--- config.mk ---
export PLATFORM = ihp-sg13g2
export DESIGN_NAME = ultrasonic_ranger
export DESIGN_NICKNAME = d
export VERILOG_FILES = /design/src/rtl/ultrasonic_ranger.sv
export SDC_FILE = /design/constraint.sdc
export NUM_CORES = 1
export LEC_CHECK = 0
export ABC_CLOCK_PERIOD_IN_PS = 2280
export BUFFER_PORTS_ARGS = -buffer_cell sg13g2_buf_2
export CORE_UTILIZATION = 45
export DETAILED_ROUTE_END_ITERATION = 8
export PLACE_DENSITY_LB_ADDON = 0.05
export SYNTH_ARGS = -nofsm -noshare
export SYNTH_HDL_FRONTEND = slang
export SYNTH_SLANG_ARGS = --single-unit
--- constraint.sdc ---
create_clock -name clk_clk -period 2.28 [get_ports clk_clk]
set_input_delay 0.456 -clock clk_clk [delete_from_list [all_inputs] [get_ports clk_clk]]
set_output_delay 0.456 -clock clk_clk [all_outputs]
set_load 0.05 [all_outputs]
--- src/rtl/ultrasonic_ranger.sv ---
// HC-SR04 ranging front-end: trigger generation, echo-width measurement and
// centimetre conversion through a per-centimetre cycle prescaler.
module ultrasonic_ranger #(
    parameter int CLK_FREQ_HZ = 50000000,
    parameter int TRIG_US     = 10,
    parameter int CM_US       = 58,
    parameter int WAIT_TO_US  = 5000,
    parameter int MAX_CM      = 400,
    parameter int HOLDOFF_US  = 60000,
    parameter int DIST_W      = 9
) (
    input  logic              clk_clk,
    input  logic              reset_reset,
    input  logic              enable,
    input  logic              start,
    input  logic              echo,
    output logic              trig,
    output logic              busy,
    output logic [DIST_W-1:0] distance_cm,
    output logic              valid,
    output logic              timeout
);
    localparam int CLK_PER_US = CLK_FREQ_HZ / 1000000;
    localparam int TRIG_CYC   = TRIG_US * CLK_PER_US;
    localparam int CLK_PER_CM = CM_US * CLK_PER_US;
    localparam int WAIT_CYC   = WAIT_TO_US * CLK_PER_US;
    localparam int HOLD_CYC   = HOLDOFF_US * CLK_PER_US;
    localparam int CYC_MAX_A  = (TRIG_CYC > WAIT_CYC) ? TRIG_CYC : WAIT_CYC;
    localparam int CYC_MAX    = (CYC_MAX_A > HOLD_CYC) ? CYC_MAX_A : HOLD_CYC;
    localparam int CYC_W      = $clog2(CYC_MAX + 1);
    localparam int PRE_W      = $clog2(CLK_PER_CM + 1);
    localparam int CM_W       = $clog2(MAX_CM + 1);

    localparam logic [CYC_W-1:0]  TRIG_LAST = CYC_W'(TRIG_CYC - 1);
    localparam logic [CYC_W-1:0]  WAIT_LAST = CYC_W'(WAIT_CYC - 1);
    localparam logic [CYC_W-1:0]  HOLD_LAST = CYC_W'(HOLD_CYC - 1);
    localparam logic [CYC_W-1:0]  CYC_ONE   = CYC_W'(1);
    localparam logic [PRE_W-1:0]  PRE_LAST  = PRE_W'(CLK_PER_CM - 1);
    localparam logic [PRE_W-1:0]  PRE_ONE   = PRE_W'(1);
    localparam logic [CM_W-1:0]   CM_SAT    = CM_W'(MAX_CM);
    localparam logic [CM_W-1:0]   CM_ONE    = CM_W'(1);
    localparam logic [DIST_W-1:0] DIST_SAT  = DIST_W'(MAX_CM);

    typedef enum logic [2:0] {
        IDLE      = 3'd0,
        TRIG      = 3'd1,
        WAIT_ECHO = 3'd2,
        MEASURE   = 3'd3,
        HOLDOFF   = 3'd4
    } state_t;

    state_t            state;
    state_t            state_next;
    logic [CYC_W-1:0]  cyc_cnt;
    logic [CYC_W-1:0]  cyc_next;
    logic [PRE_W-1:0]  pre;
    logic [PRE_W-1:0]  pre_next;
    logic [CM_W-1:0]   cm_cnt;
    logic [CM_W-1:0]   cm_next;
    logic [CM_W-1:0]   cm_tick;
    logic              pre_wrap;
    logic              trig_next;
    logic              valid_next;
    logic              timeout_next;
    logic [DIST_W-1:0] dist_next;
    logic              echo_meta;
    logic              echo_s;
    logic              echo_d;
    logic              rise;
    logic              fall;

    assign rise = echo_s & ~echo_d;
    assign fall = ~echo_s & echo_d;

    // Two-flop synchroniser for the asynchronous echo pin plus an edge-detect delay stage.
    always_ff @(posedge clk_clk or posedge reset_reset) begin
        if (reset_reset) begin
            echo_meta <= 1'b0;
            echo_s    <= 1'b0;
            echo_d    <= 1'b0;
        end else begin
            echo_meta <= echo;
            echo_s    <= echo_meta;
            echo_d    <= echo_s;
        end
    end

    // State, counters and registered outputs.
    always_ff @(posedge clk_clk or posedge reset_reset) begin
        if (reset_reset) begin
            state       <= IDLE;
            cyc_cnt     <= '0;
            pre         <= '0;
            cm_cnt      <= '0;
            trig        <= 1'b0;
            busy        <= 1'b0;
            valid       <= 1'b0;
            timeout     <= 1'b0;
            distance_cm <= '0;
        end else begin
            state       <= state_next;
            cyc_cnt     <= cyc_next;
            pre         <= pre_next;
            cm_cnt      <= cm_next;
            trig        <= trig_next;
            busy        <= (state_next != IDLE);
            valid       <= valid_next;
            timeout     <= timeout_next;
            distance_cm <= dist_next;
        end
    end

    // Next-state and next-output logic.
    always_comb begin
        state_next   = state;
        cyc_next     = cyc_cnt;
        pre_next     = pre;
        cm_next      = cm_cnt;
        trig_next    = 1'b0;
        valid_next   = 1'b0;
        timeout_next = timeout;
        dist_next    = distance_cm;
        pre_wrap     = (pre == PRE_LAST);
        // The cycle in which the fall is seen still counts toward the width.
        cm_tick      = pre_wrap ? (cm_cnt + CM_ONE) : cm_cnt;

        case (state)
            IDLE: begin
                if (start | enable) begin
                    state_next = TRIG;
                    cyc_next   = '0;
                    trig_next  = 1'b1;
                end else begin
                    state_next = IDLE;
                end
            end
            TRIG: begin
                if (cyc_cnt == TRIG_LAST) begin
                    state_next = WAIT_ECHO;
                    cyc_next   = '0;
                end else begin
                    trig_next  = 1'b1;
                    cyc_next   = cyc_cnt + CYC_ONE;
                end
            end
            WAIT_ECHO: begin
                if (rise) begin
                    state_next = MEASURE;
                    pre_next   = '0;
                    cm_next    = '0;
                end else if (cyc_cnt == WAIT_LAST) begin
                    state_next   = HOLDOFF;
                    cyc_next     = '0;
                    dist_next    = DIST_SAT;
                    timeout_next = 1'b1;
                    valid_next   = 1'b1;
                end else begin
                    cyc_next = cyc_cnt + CYC_ONE;
                end
            end
            MEASURE: begin
                if (fall) begin
                    state_next   = HOLDOFF;
                    cyc_next     = '0;
                    dist_next    = DIST_W'(cm_tick);
                    timeout_next = 1'b0;
                    valid_next   = 1'b1;
                end else if (cm_tick == CM_SAT) begin
                    state_next   = HOLDOFF;
                    cyc_next     = '0;
                    dist_next    = DIST_SAT;
                    timeout_next = 1'b1;
                    valid_next   = 1'b1;
                end else begin
                    pre_next = pre_wrap ? '0 : (pre + PRE_ONE);
                    cm_next  = cm_tick;
                end
            end
            HOLDOFF: begin
                if (cyc_cnt == HOLD_LAST) begin
                    // A stuck-high echo keeps us here so it cannot be mistaken for a new rise.
                    if (!echo_s) begin
                        state_next = IDLE;
                    end else begin
                        state_next = HOLDOFF;
                    end
                end else begin
                    cyc_next = cyc_cnt + CYC_ONE;
                end
            end
            default: begin
                state_next = IDLE;
                cyc_next   = '0;
            end
        endcase
    end
endmodule

==> results_dict.tcl, run 1 <==
set metrics [dict create \
    maxCapViolations 0 \
    via_per_inst 6.66 \
    rows 32 \
    cts-buffers-inserted 17 \
    die_x_um 158 \
    worst_slack_ns 0.243 \
    wl_metal4_um 384 \
    final.min_clock_period_ns 2.04 \
    drive_gt1_share_pct 8.56 \
    critPathMaxFanout 8 \
    hold_viol_final 0 \
    pwr-share-comb_pct 1.0 \
    initial_core_util_pct 45.9 \
    cts_root_buf "buf_4" \
    yosysWarningCount 1 \
    drv_fanout 1 \
    critPathLaunchType "register" \
    worstPathArrival_ns 2.23 \
    core_area_um2 14800 \
    required_ns 2.47 \
    drv_slew 0 \
    post-cts-setup-buffers 0 \
    syn_inst 447 \
    switchingPower_mw 0.332 \
    worstSkewPairLatency_ns 0.33 \
    grt_util_all_layers_pct 6.98 \
    violations "max-fanout violations" \
    cts_buffer_depth 2 \
    dieArea_um2 24900 \
    p_int_mw 1.96 \
    wire_per_inst_um 25.1 \
    p_leak_nw 506 \
    ios 18 \
    antenna_found_initial 0 \
    place_area_um2 6810 \
    fin_util_pct 48.7 \
    post_cts_resized 0 \
    drt_pass1_iterations 4 \
    fmax_mhz 491 \
    finClkSkew_ns 0.00504 \
    finalInstanceArea_um2 7210 \
    netlist.area_leader.share_pct 44.7 \
    yosysUniqueCellTypes 34 \
    wirelength_mm 12.0 \
    h-tree-depth 4 \
    finalSetupTns_ns 0 \
    wirelength_metal2_mm 6.47 \
    crit_path_end_kind "register" \
    hold_ws_ns 0.196 \
    p_per_area_nw_per_um2 318 \
    peakVddDrop_uv 5180 \
    dr.first_iter.drc_count 183 \
    sequentialPowerShare_pct 62.2 \
    area_delta_synth_final_pct 6.05 \
    vias 3191 \
    nets 484 \
    final_cells 479 \
    die_h_um 158 \
    top_layer "Metal4" \
    metal3WireLength_mm 5.17 \
    status "complete, but fails checks" \
    grt_pass1_wl_mm 19.8 \
    hold_buffers 0 \
    diodes 0 \
    finalSetupViolCount 0 \
    crit_type "reg -> reg" \
    netlist.top_cell.by_area "dfrbpq_1" \
    grt_max_degree 17 \
    antenna_left 0 \
    ys_ff_latch 62 \
    preCtsSetupSlack_ns 0.212 \
    remaining_drc_errors 0 \
    clock-sinks 62 \
    relSlewSlack_pct 86.5 \
    hold_path_class "reg -> reg" \
    syn-mean-instance-area_um2 15.2 \
    place_hpwl_mm 9.11 \
    finalCritPeriodShare_pct 89.4 \
    syn_area_um2 6800 \
    gp_congestion 0.449 \
    taps 0 \
    synth_area_leaders "dfrbpq_1 45%, a21o_1 7.5%, nand2_1 4.7%, a21oi_1 4.3%, nand3_1 3.2%" \
    cts_tree "done" \
    path_clk_slew_ns 0.03 \
    yosysSeqAreaShare_pct 44.7 \
    clkPwrFrac_pct 36.9 \
    grt_pass1_vias 3210 \
    tightest_slew_ns 0.339 \
    grt_overflow 0 \
    port_buffers 17 \
    power_mw 2.29 \
    rsz0062_at_grt "false" \
    syn_nets 452 \
    placed_cells 460 \
    p_sw_share_pct 14.5 \
]
## cell usage after synthesis
cell	number
nand2_2	2
nor2_1	18
nand3b_1	8
and4_1	2
buf_4	8
nor3_1	20
nor4_2	1
nand4_1	12
xor2_1	2
mux2_1	3
nor2b_1	4
nor4_1	7
a22oi_1	8
inv_1	27
nand3_1	24
a21oi_1	32
buf_1	15
nand2b_2	1
buf_8	3
a221oi_1	2
o21ai_1	22
nand2b_1	20
dfrbpq_1	62
buf_2	6
nor2b_2	1
and3_1	5
or2_1	10
or3_1	8
and2_1	17
or4_1	10
a21o_1	40
nor2_2	1
xnor2_1	2
nand2_1	44
## power by group through the flow
stage	sequential [mW]	clock [mW]	combinational, mW
global placement	1.44	0	0.0231
global route	1.43	0.911	0.0255
finish	1.43	0.846	0.0223
detailed placement	1.44	0	0.0233
floorplan	1.44	0	0.0118
CTS	1.43	0.863	0.0234
## cells in the final DEF (no fill, tap or decap), types with 17 or more instances in the layout
master / instances
nand2_1: 44
a21o_1: 40
nor3_1: 20
buf_2: 18
a21oi_1: 32
and2_1: 17
buf_1: 27
nand2b_1: 20
nor2_1: 18
nand3_1: 24
o21ai_1: 22
dfrbpq_1: 62
inv_1: 29
## flip-flops by register name (all words and copies together) (netlist names)
name,flops
busy,1
cm_cnt,9
cyc_cnt,22
distance_cm,9
echo_d,1
echo_meta,1
echo_s,1
pre,12
state,3
timeout,1
trig,1
valid,1
## path summary, 6_finish.rpt
path                        startpoint             end  slack (ns)  depth (start not counted)
setup / recovery                pre[0]  distance_cm[7]        0.24                          8
hold / removal               echo_meta          echo_s        0.20                          0
setup reg to reg                pre[0]  distance_cm[7]        0.24                          8
hold reg to reg              echo_meta          echo_s        0.20                          0
max in group asynchronous  reset_reset       cm_cnt[7]        1.31                          4
min in group asynchronous  reset_reset      cyc_cnt[6]        0.48                          2
## logic make-up (layout without fill, tap and decap cells)
group / count (synthesis) / after routing / share of synthesized area (%)
xor gates and xnor gates: 4 / 4 / 0.854
muxes: 3 / 3 / 0.800
DFF: 62 / 62 / 44.7
AOI/OAI and AO/OA: 104 / 104 / 16.4
buffers and inverters: 59 / 91 / 7.31
and+or+nand+nor: 215 / 215 / 30.0
## routing by layer
| layer | track usage (%) | vias to the layer above |
|---|---|---|
| Metal5 | 0 | - |
| Metal1 | - | 1673 |
| Metal3 | 10.8 | 72 |
| Metal4 | 0 | 0 |
| Metal2 | 17.9 | 1446 |
## critical path, stage by stage, from the launching register on
cell and delay [ns]:
dfrbpq_1 0.23, nand2_1 0.14, or4_1 0.28, nor3_1 0.14
xnor2_1 0.13, a221oi_1 0.30, nand3_1 0.33, buf_1 0.22
a22oi_1 0.13
## area by class of cell
cell class	count	area (um^2)
timing repair buffer	45	359
inverter	27	147
sequential	62	3040
fill	877	7590
clock inverter	2	10.9
multi-input combinational	326	3270
clock buffer	17	392
(Power assumes the default switching activity.)
==> run 2: changes to the inputs <==
Settings changed: CORE_UTILIZATION 45 to 50.
==> run 2 against run 1 <==
The flow still finishes with violations (max-fanout violations). Die area is 7.8% lower. Total power is 0.15% lower. Hold slack worse by 0.00066 ns. Sequential power hardly changed. Design area is 0.13% higher. Clock power hardly changed. Sequential share of layout area is 0.053 points lower. Critical path type unchanged. Largest power group unchanged.
==> results_dict.tcl, run 2 (synthesis results as in run 1) <==
set metrics [dict create \
    crit_path_end_kind "register" \
    antenna_found_initial 0 \
    fmax_mhz 498 \
    finalSetupTns_ns 0 \
    remaining_drc_errors 0 \
    path_cells "nand2_1 > or4_1 > nor3_1 > xnor2_1 > a221oi_1 > buf_1 > buf_1 > and2_1 > o21ai_1" \
    grt_util_all_layers_pct 7.51 \
    finalSetupViolCount 0 \
    critPathLaunchType "register" \
    grt_overflow 0 \
    path_clk_slew_ns 0.03 \
    area_delta_synth_final_pct 6.19 \
    worstPathArrival_ns 2.22 \
    cts_buffer_depth 2 \
    rsz0062_at_grt "false" \
    cp_top_family "simple AND/OR/NAND/NOR gates" \
    worstSkewPairLatency_ns 0.33 \
    finalCritPeriodShare_pct 88.1 \
    place_area_um2 6820 \
    layout_commonest_cell "dfrbpq_1" \
    placed_cells 461 \
    final_cells 480 \
    via_per_inst 6.68 \
    wirelength_mm 11.9 \
    gp_congestion 0.467 \
    cpPeakStageDelay_ns 0.28 \
    cp_common_cell "buf_1" \
    reg2reg_setup_slack_ns 0.27 \
    top_regs "cyc_cnt x22, pre x12" \
    fin_util_pct 54.8 \
    violations "max-fanout violations" \
    rows 30 \
    layout_common_cells "62 x dfrbpq_1, 44 x nand2_1, 40 x a21o_1" \
    diodes 0 \
    drv_slew 0 \
    wire_per_inst_um 24.8 \
    nets 485 \
    regMostFlops "cyc_cnt" \
    dr.first_iter.drc_count 220 \
    initial_core_util_pct 51.6 \
    tightest_slew_ns 0.377 \
    p_per_area_nw_per_um2 317 \
    taps 0 \
    finalInstanceArea_um2 7220 \
    status "complete, but fails checks" \
    die_h_um 152 \
    vias 3204 \
    h-tree-depth 4 \
    clock-sinks 62 \
    finClkSkew_ns 0.00711 \
    hold_viol_final 0 \
    cts-buffers-inserted 17 \
    antenna_left 0 \
    port_buffers 17 \
    drive_gt1_share_pct 8.75 \
    drv_fanout 1 \
    peakVddDrop_uv 2930 \
    cts_tree "done" \
    drt_pass1_iterations 4 \
    required_ns 2.49 \
    cp.buffers_inverters 2 \
    place_hpwl_mm 8.96 \
    dieArea_um2 23000 \
    cts_root_buf "buf_4" \
    relSlewSlack_pct 84.9 \
    largest_register_ffs 22 \
    grt_pass1_wl_mm 20.1 \
    p_leak_nw 408 \
    ios 18 \
    final.min_clock_period_ns 2.01 \
    core_area_um2 13200 \
    critPathMaxFanout 8 \
    fill_cells 728 \
    maxCapViolations 0 \
    grt_pass1_vias 3205 \
    crit_type "reg -> reg" \
    grt_max_degree 17 \
    crit_slowest_cell "or4_1" \
    die_x_um 152 \
    hold_path_class "reg -> reg" \
]
-- run 2: cell count changes in the layout (fill, tap and decap cells not counted) --
cell / change
buf_2: +1
-- run 2: worst paths after layout --
kind | startpoint | cells after the start | to
max reg2reg | pre[1] | 9 | cyc_cnt[18]
min | echo_meta | 0 | echo_s
min reg2reg | echo_meta | 0 | echo_s
min in group asynchronous | reset_reset | 2 | echo_meta
max in group asynchronous | reset_reset | 4 | pre[10]
max | pre[1] | 9 | cyc_cnt[18]
-- run 2: cell type report --
type / instances / area (um^2) / area share [%]
inverter: 27 / 147 / 2.03
multi-input combinational: 326 / 3270 / 45.2
sequential: 62 / 3040 / 42.0
clock buffer: 17 / 392 / 5.43
timing repair buffer: 46 / 368 / 5.10
clock inverter: 2 / 10.9 / 0.151
-- run 2: repair_timing --
action / in CTS / in global routing
gates resized for setup: 0 / 1
setup buffers: 0 / 0
hold buffers: 0 / 0
setup endpoints to repair: 0 / 1
-- run 2: worst register-to-register path, delay by kind of cell (launching register included) --
| kind | cells | stage delay, ns |
|---|---|---|
| compound gates | 2 | 0.34 |
| flops | 1 | 0.23 |
| simple gates | 4 | 0.76 |
| xor+xnor | 1 | 0.12 |
| buf+inv | 2 | 0.45 |
-- run 2: per-stage QoR --
step	power (mW)	hold WS, ns	setup WS (ns)
finish	2.29	0.196	0.272
global route	2.36	0.187	0.0475
CTS	2.31	0.198	0.257
detailed placement	1.46	0.186	0.272
global placement	1.46	0.184	0.344
floorplan	1.45	0.184	0.529
-- run 2: where the power goes --
part           switching, mW  total, mW  internal [mW]
clock network          0.312      0.843          0.530
logic                 0.0157     0.0218        0.00604
registers           0.000792       1.43           1.43
total                  0.329       2.29           1.96
-- run 2: metal layers --
| layer | GRT usage (%) | part of all wire, % | routed length (um) | up-vias |
|---|---|---|---|---|
| Metal5 | 0 | 0 | 0 | - |
| Metal4 | 0 | 3.5 | 414 | 0 |
| Metal3 | 10.5 | 40 | 4720 | 79 |
| Metal2 | 20.8 | 57 | 6780 | 1460 |
| Metal1 | - | - | - | 1665 |
==> run 3: changes to the inputs <==
Settings changed: CORE_MARGIN from default to 22, RECOVER_POWER from default to 50.
==> run 3 against run 2 <==
The run still ends with max-fanout violations unresolved. Clock skew is 0.0015 ns lower. Total power is 0.46% lower. Core utilization hardly changed. Hold slack worse by 0.0016 ns. Die area is 12% higher. Sequential power hardly changed. Fmax is 2.7% lower. Critical path depth is 1 higher. Sequential share of layout area hardly changed. Via count is 0.56% higher. Global-route usage is 1.1 points lower. Design area hardly changed. Critical path type unchanged.
==> results_dict.tcl, run 3 (synthesis results as in run 1) <==
set metrics [dict create \
    status "complete, but fails checks" \
    violations "max-fanout violations" \
    relSlewSlack_pct 86.7 \
    p_leak_nw 400 \
    post_cts_resized 0 \
    finalInstanceArea_um2 7220 \
    ios 18 \
    reg2reg_from "pre[1]" \
    peakVddDrop_uv 6760 \
    power_mw 2.28 \
    rsz0062_at_grt "false" \
    cts_tree "done" \
    hold_path_class "reg -> reg" \
    cp-startpoint "pre[1]" \
    die_x_um 161 \
    drv_slew 0 \
    finClkSkew_ns 0.00557 \
    crit_type "reg -> reg" \
    path_clk_slew_ns 0.03 \
    gp_congestion 0.476 \
    finalCritPeriodShare_pct 90.5 \
    grt_max_degree 17 \
    p_per_area_nw_per_um2 316 \
    cts-buffers-inserted 17 \
    die_h_um 161 \
    post-cts-setup-buffers 0 \
    critPathMaxFanout 8 \
    cpPeakStageDelay_ns 0.28 \
    holdCritStartpoint "echo_meta" \
    drive_gt1_share_pct 8.33 \
    hold_buffers 0 \
    finalSetupViolCount 0 \
    grt_overflow 0 \
    largest_register_ffs 22 \
    wirelength_mm 11.7 \
    final.min_clock_period_ns 2.06 \
    port_buffers 17 \
    hold_viol_final 0 \
    maxCapViolations 0 \
    via_per_inst 6.71 \
    initial_core_util_pct 51.6 \
    required_ns 2.49 \
    remaining_drc_errors 0 \
    finalSetupTns_ns 0 \
    place_area_um2 6820 \
    h-tree-depth 4 \
    antenna_found_initial 0 \
    rows 30 \
    fill_cells 764 \
    taps 0 \
    place_hpwl_mm 8.92 \
    regMostFlops "cyc_cnt" \
    dr.first_iter.drc_count 161 \
    antenna_left 0 \
    dieArea_um2 25800 \
    tightest_slew_ns 0.333 \
    layout_common_cells "62 x dfrbpq_1, 44 x nand2_1, 40 x a21o_1" \
    wire_per_inst_um 24.4 \
    crit_slowest_cell "or4_1" \
    crit_path_end_kind "register" \
    cts_buffer_depth 2 \
    multi_input_area_um2 3270 \
    clock-sinks 62 \
    path_cells "nand2_1 > or4_1 > nor3_1 > xnor2_1 > a221oi_1 > buf_2 > buf_2 > buf_1 > a21o_1 > a21o_1" \
    critPathLaunchType "register" \
    vias 3222 \
    cts_root_buf "buf_4" \
    grt_pass1_wl_mm 19.1 \
    grt_pass1_vias 3183 \
    layout_commonest_cell "dfrbpq_1" \
    grt_util_all_layers_pct 6.38 \
    top_regs "cyc_cnt x22, pre x12" \
    drv_fanout 1 \
    area_delta_synth_final_pct 6.13 \
    diodes 0 \
    worstSkewPairLatency_ns 0.33 \
    nets 485 \
    worstPathArrival_ns 2.27 \
    register_area_um2 3040 \
    fmax_mhz 485 \
    core_area_um2 13200 \
    drt_pass1_iterations 4 \
]
run 3: where the power goes:
group	switching (mW)	total (mW)	internal, mW
combinational	0.0156	0.0218	0.00611
clock	0.302	0.832	0.530
sequential	0.000803	1.43	1.43
run 3: metal layers:
metal	global-route usage (%)	vias to the layer above	wire length, um
Metal1	-	1671	-
Metal2	16.4	1469	6190
Metal3	9.91	80	4950
Metal4	0	2	555
Metal5	0	-	14
run 3: stage by stage:
step	setup slack [ns]	std cells	hold slack (ns)	util, %
after global routing	0.0256	480	0.177	54.8
after CTS	0.204	480	0.187	54.8
final	0.216	480	0.194	54.8
after global placement	0.318	461	0.184	51.8
after detailed placement	0.219	461	0.187	51.8
after floorplan	0.529	447	0.184	-
run 3: worst paths after layout:
| check | to | slack [ns] | depth (start not counted) |
|---|---|---|---|
| max in group asynchronous | pre[0] | 1.28 | 4 |
| max | pre[1] | 0.22 | 10 |
| max reg2reg | pre[1] | 0.22 | 10 |
| min | echo_s | 0.19 | 0 |
| min reg2reg | echo_s | 0.19 | 0 |
| min in group asynchronous | cm_cnt[4] | 0.49 | 2 |
run 3: layout make-up:
cell class	instances	area share, %
repair buffers	46	5.05
clock inverters	2	0.151
inverters	27	2.04
flip-flops and latches	62	42.1
multi-input cells	326	45.3
clock buffers	17	5.43
run 3: worst max-delay path: cells and delay by family, from the launching register on:
kind,cells,cell delay [ns]
and+or+nand+nor,3,0.58
buffers and inverters,3,0.51
xor gates and xnor gates,1,0.13
DFF,1,0.22
AOI/OAI and AO/OA,3,0.51
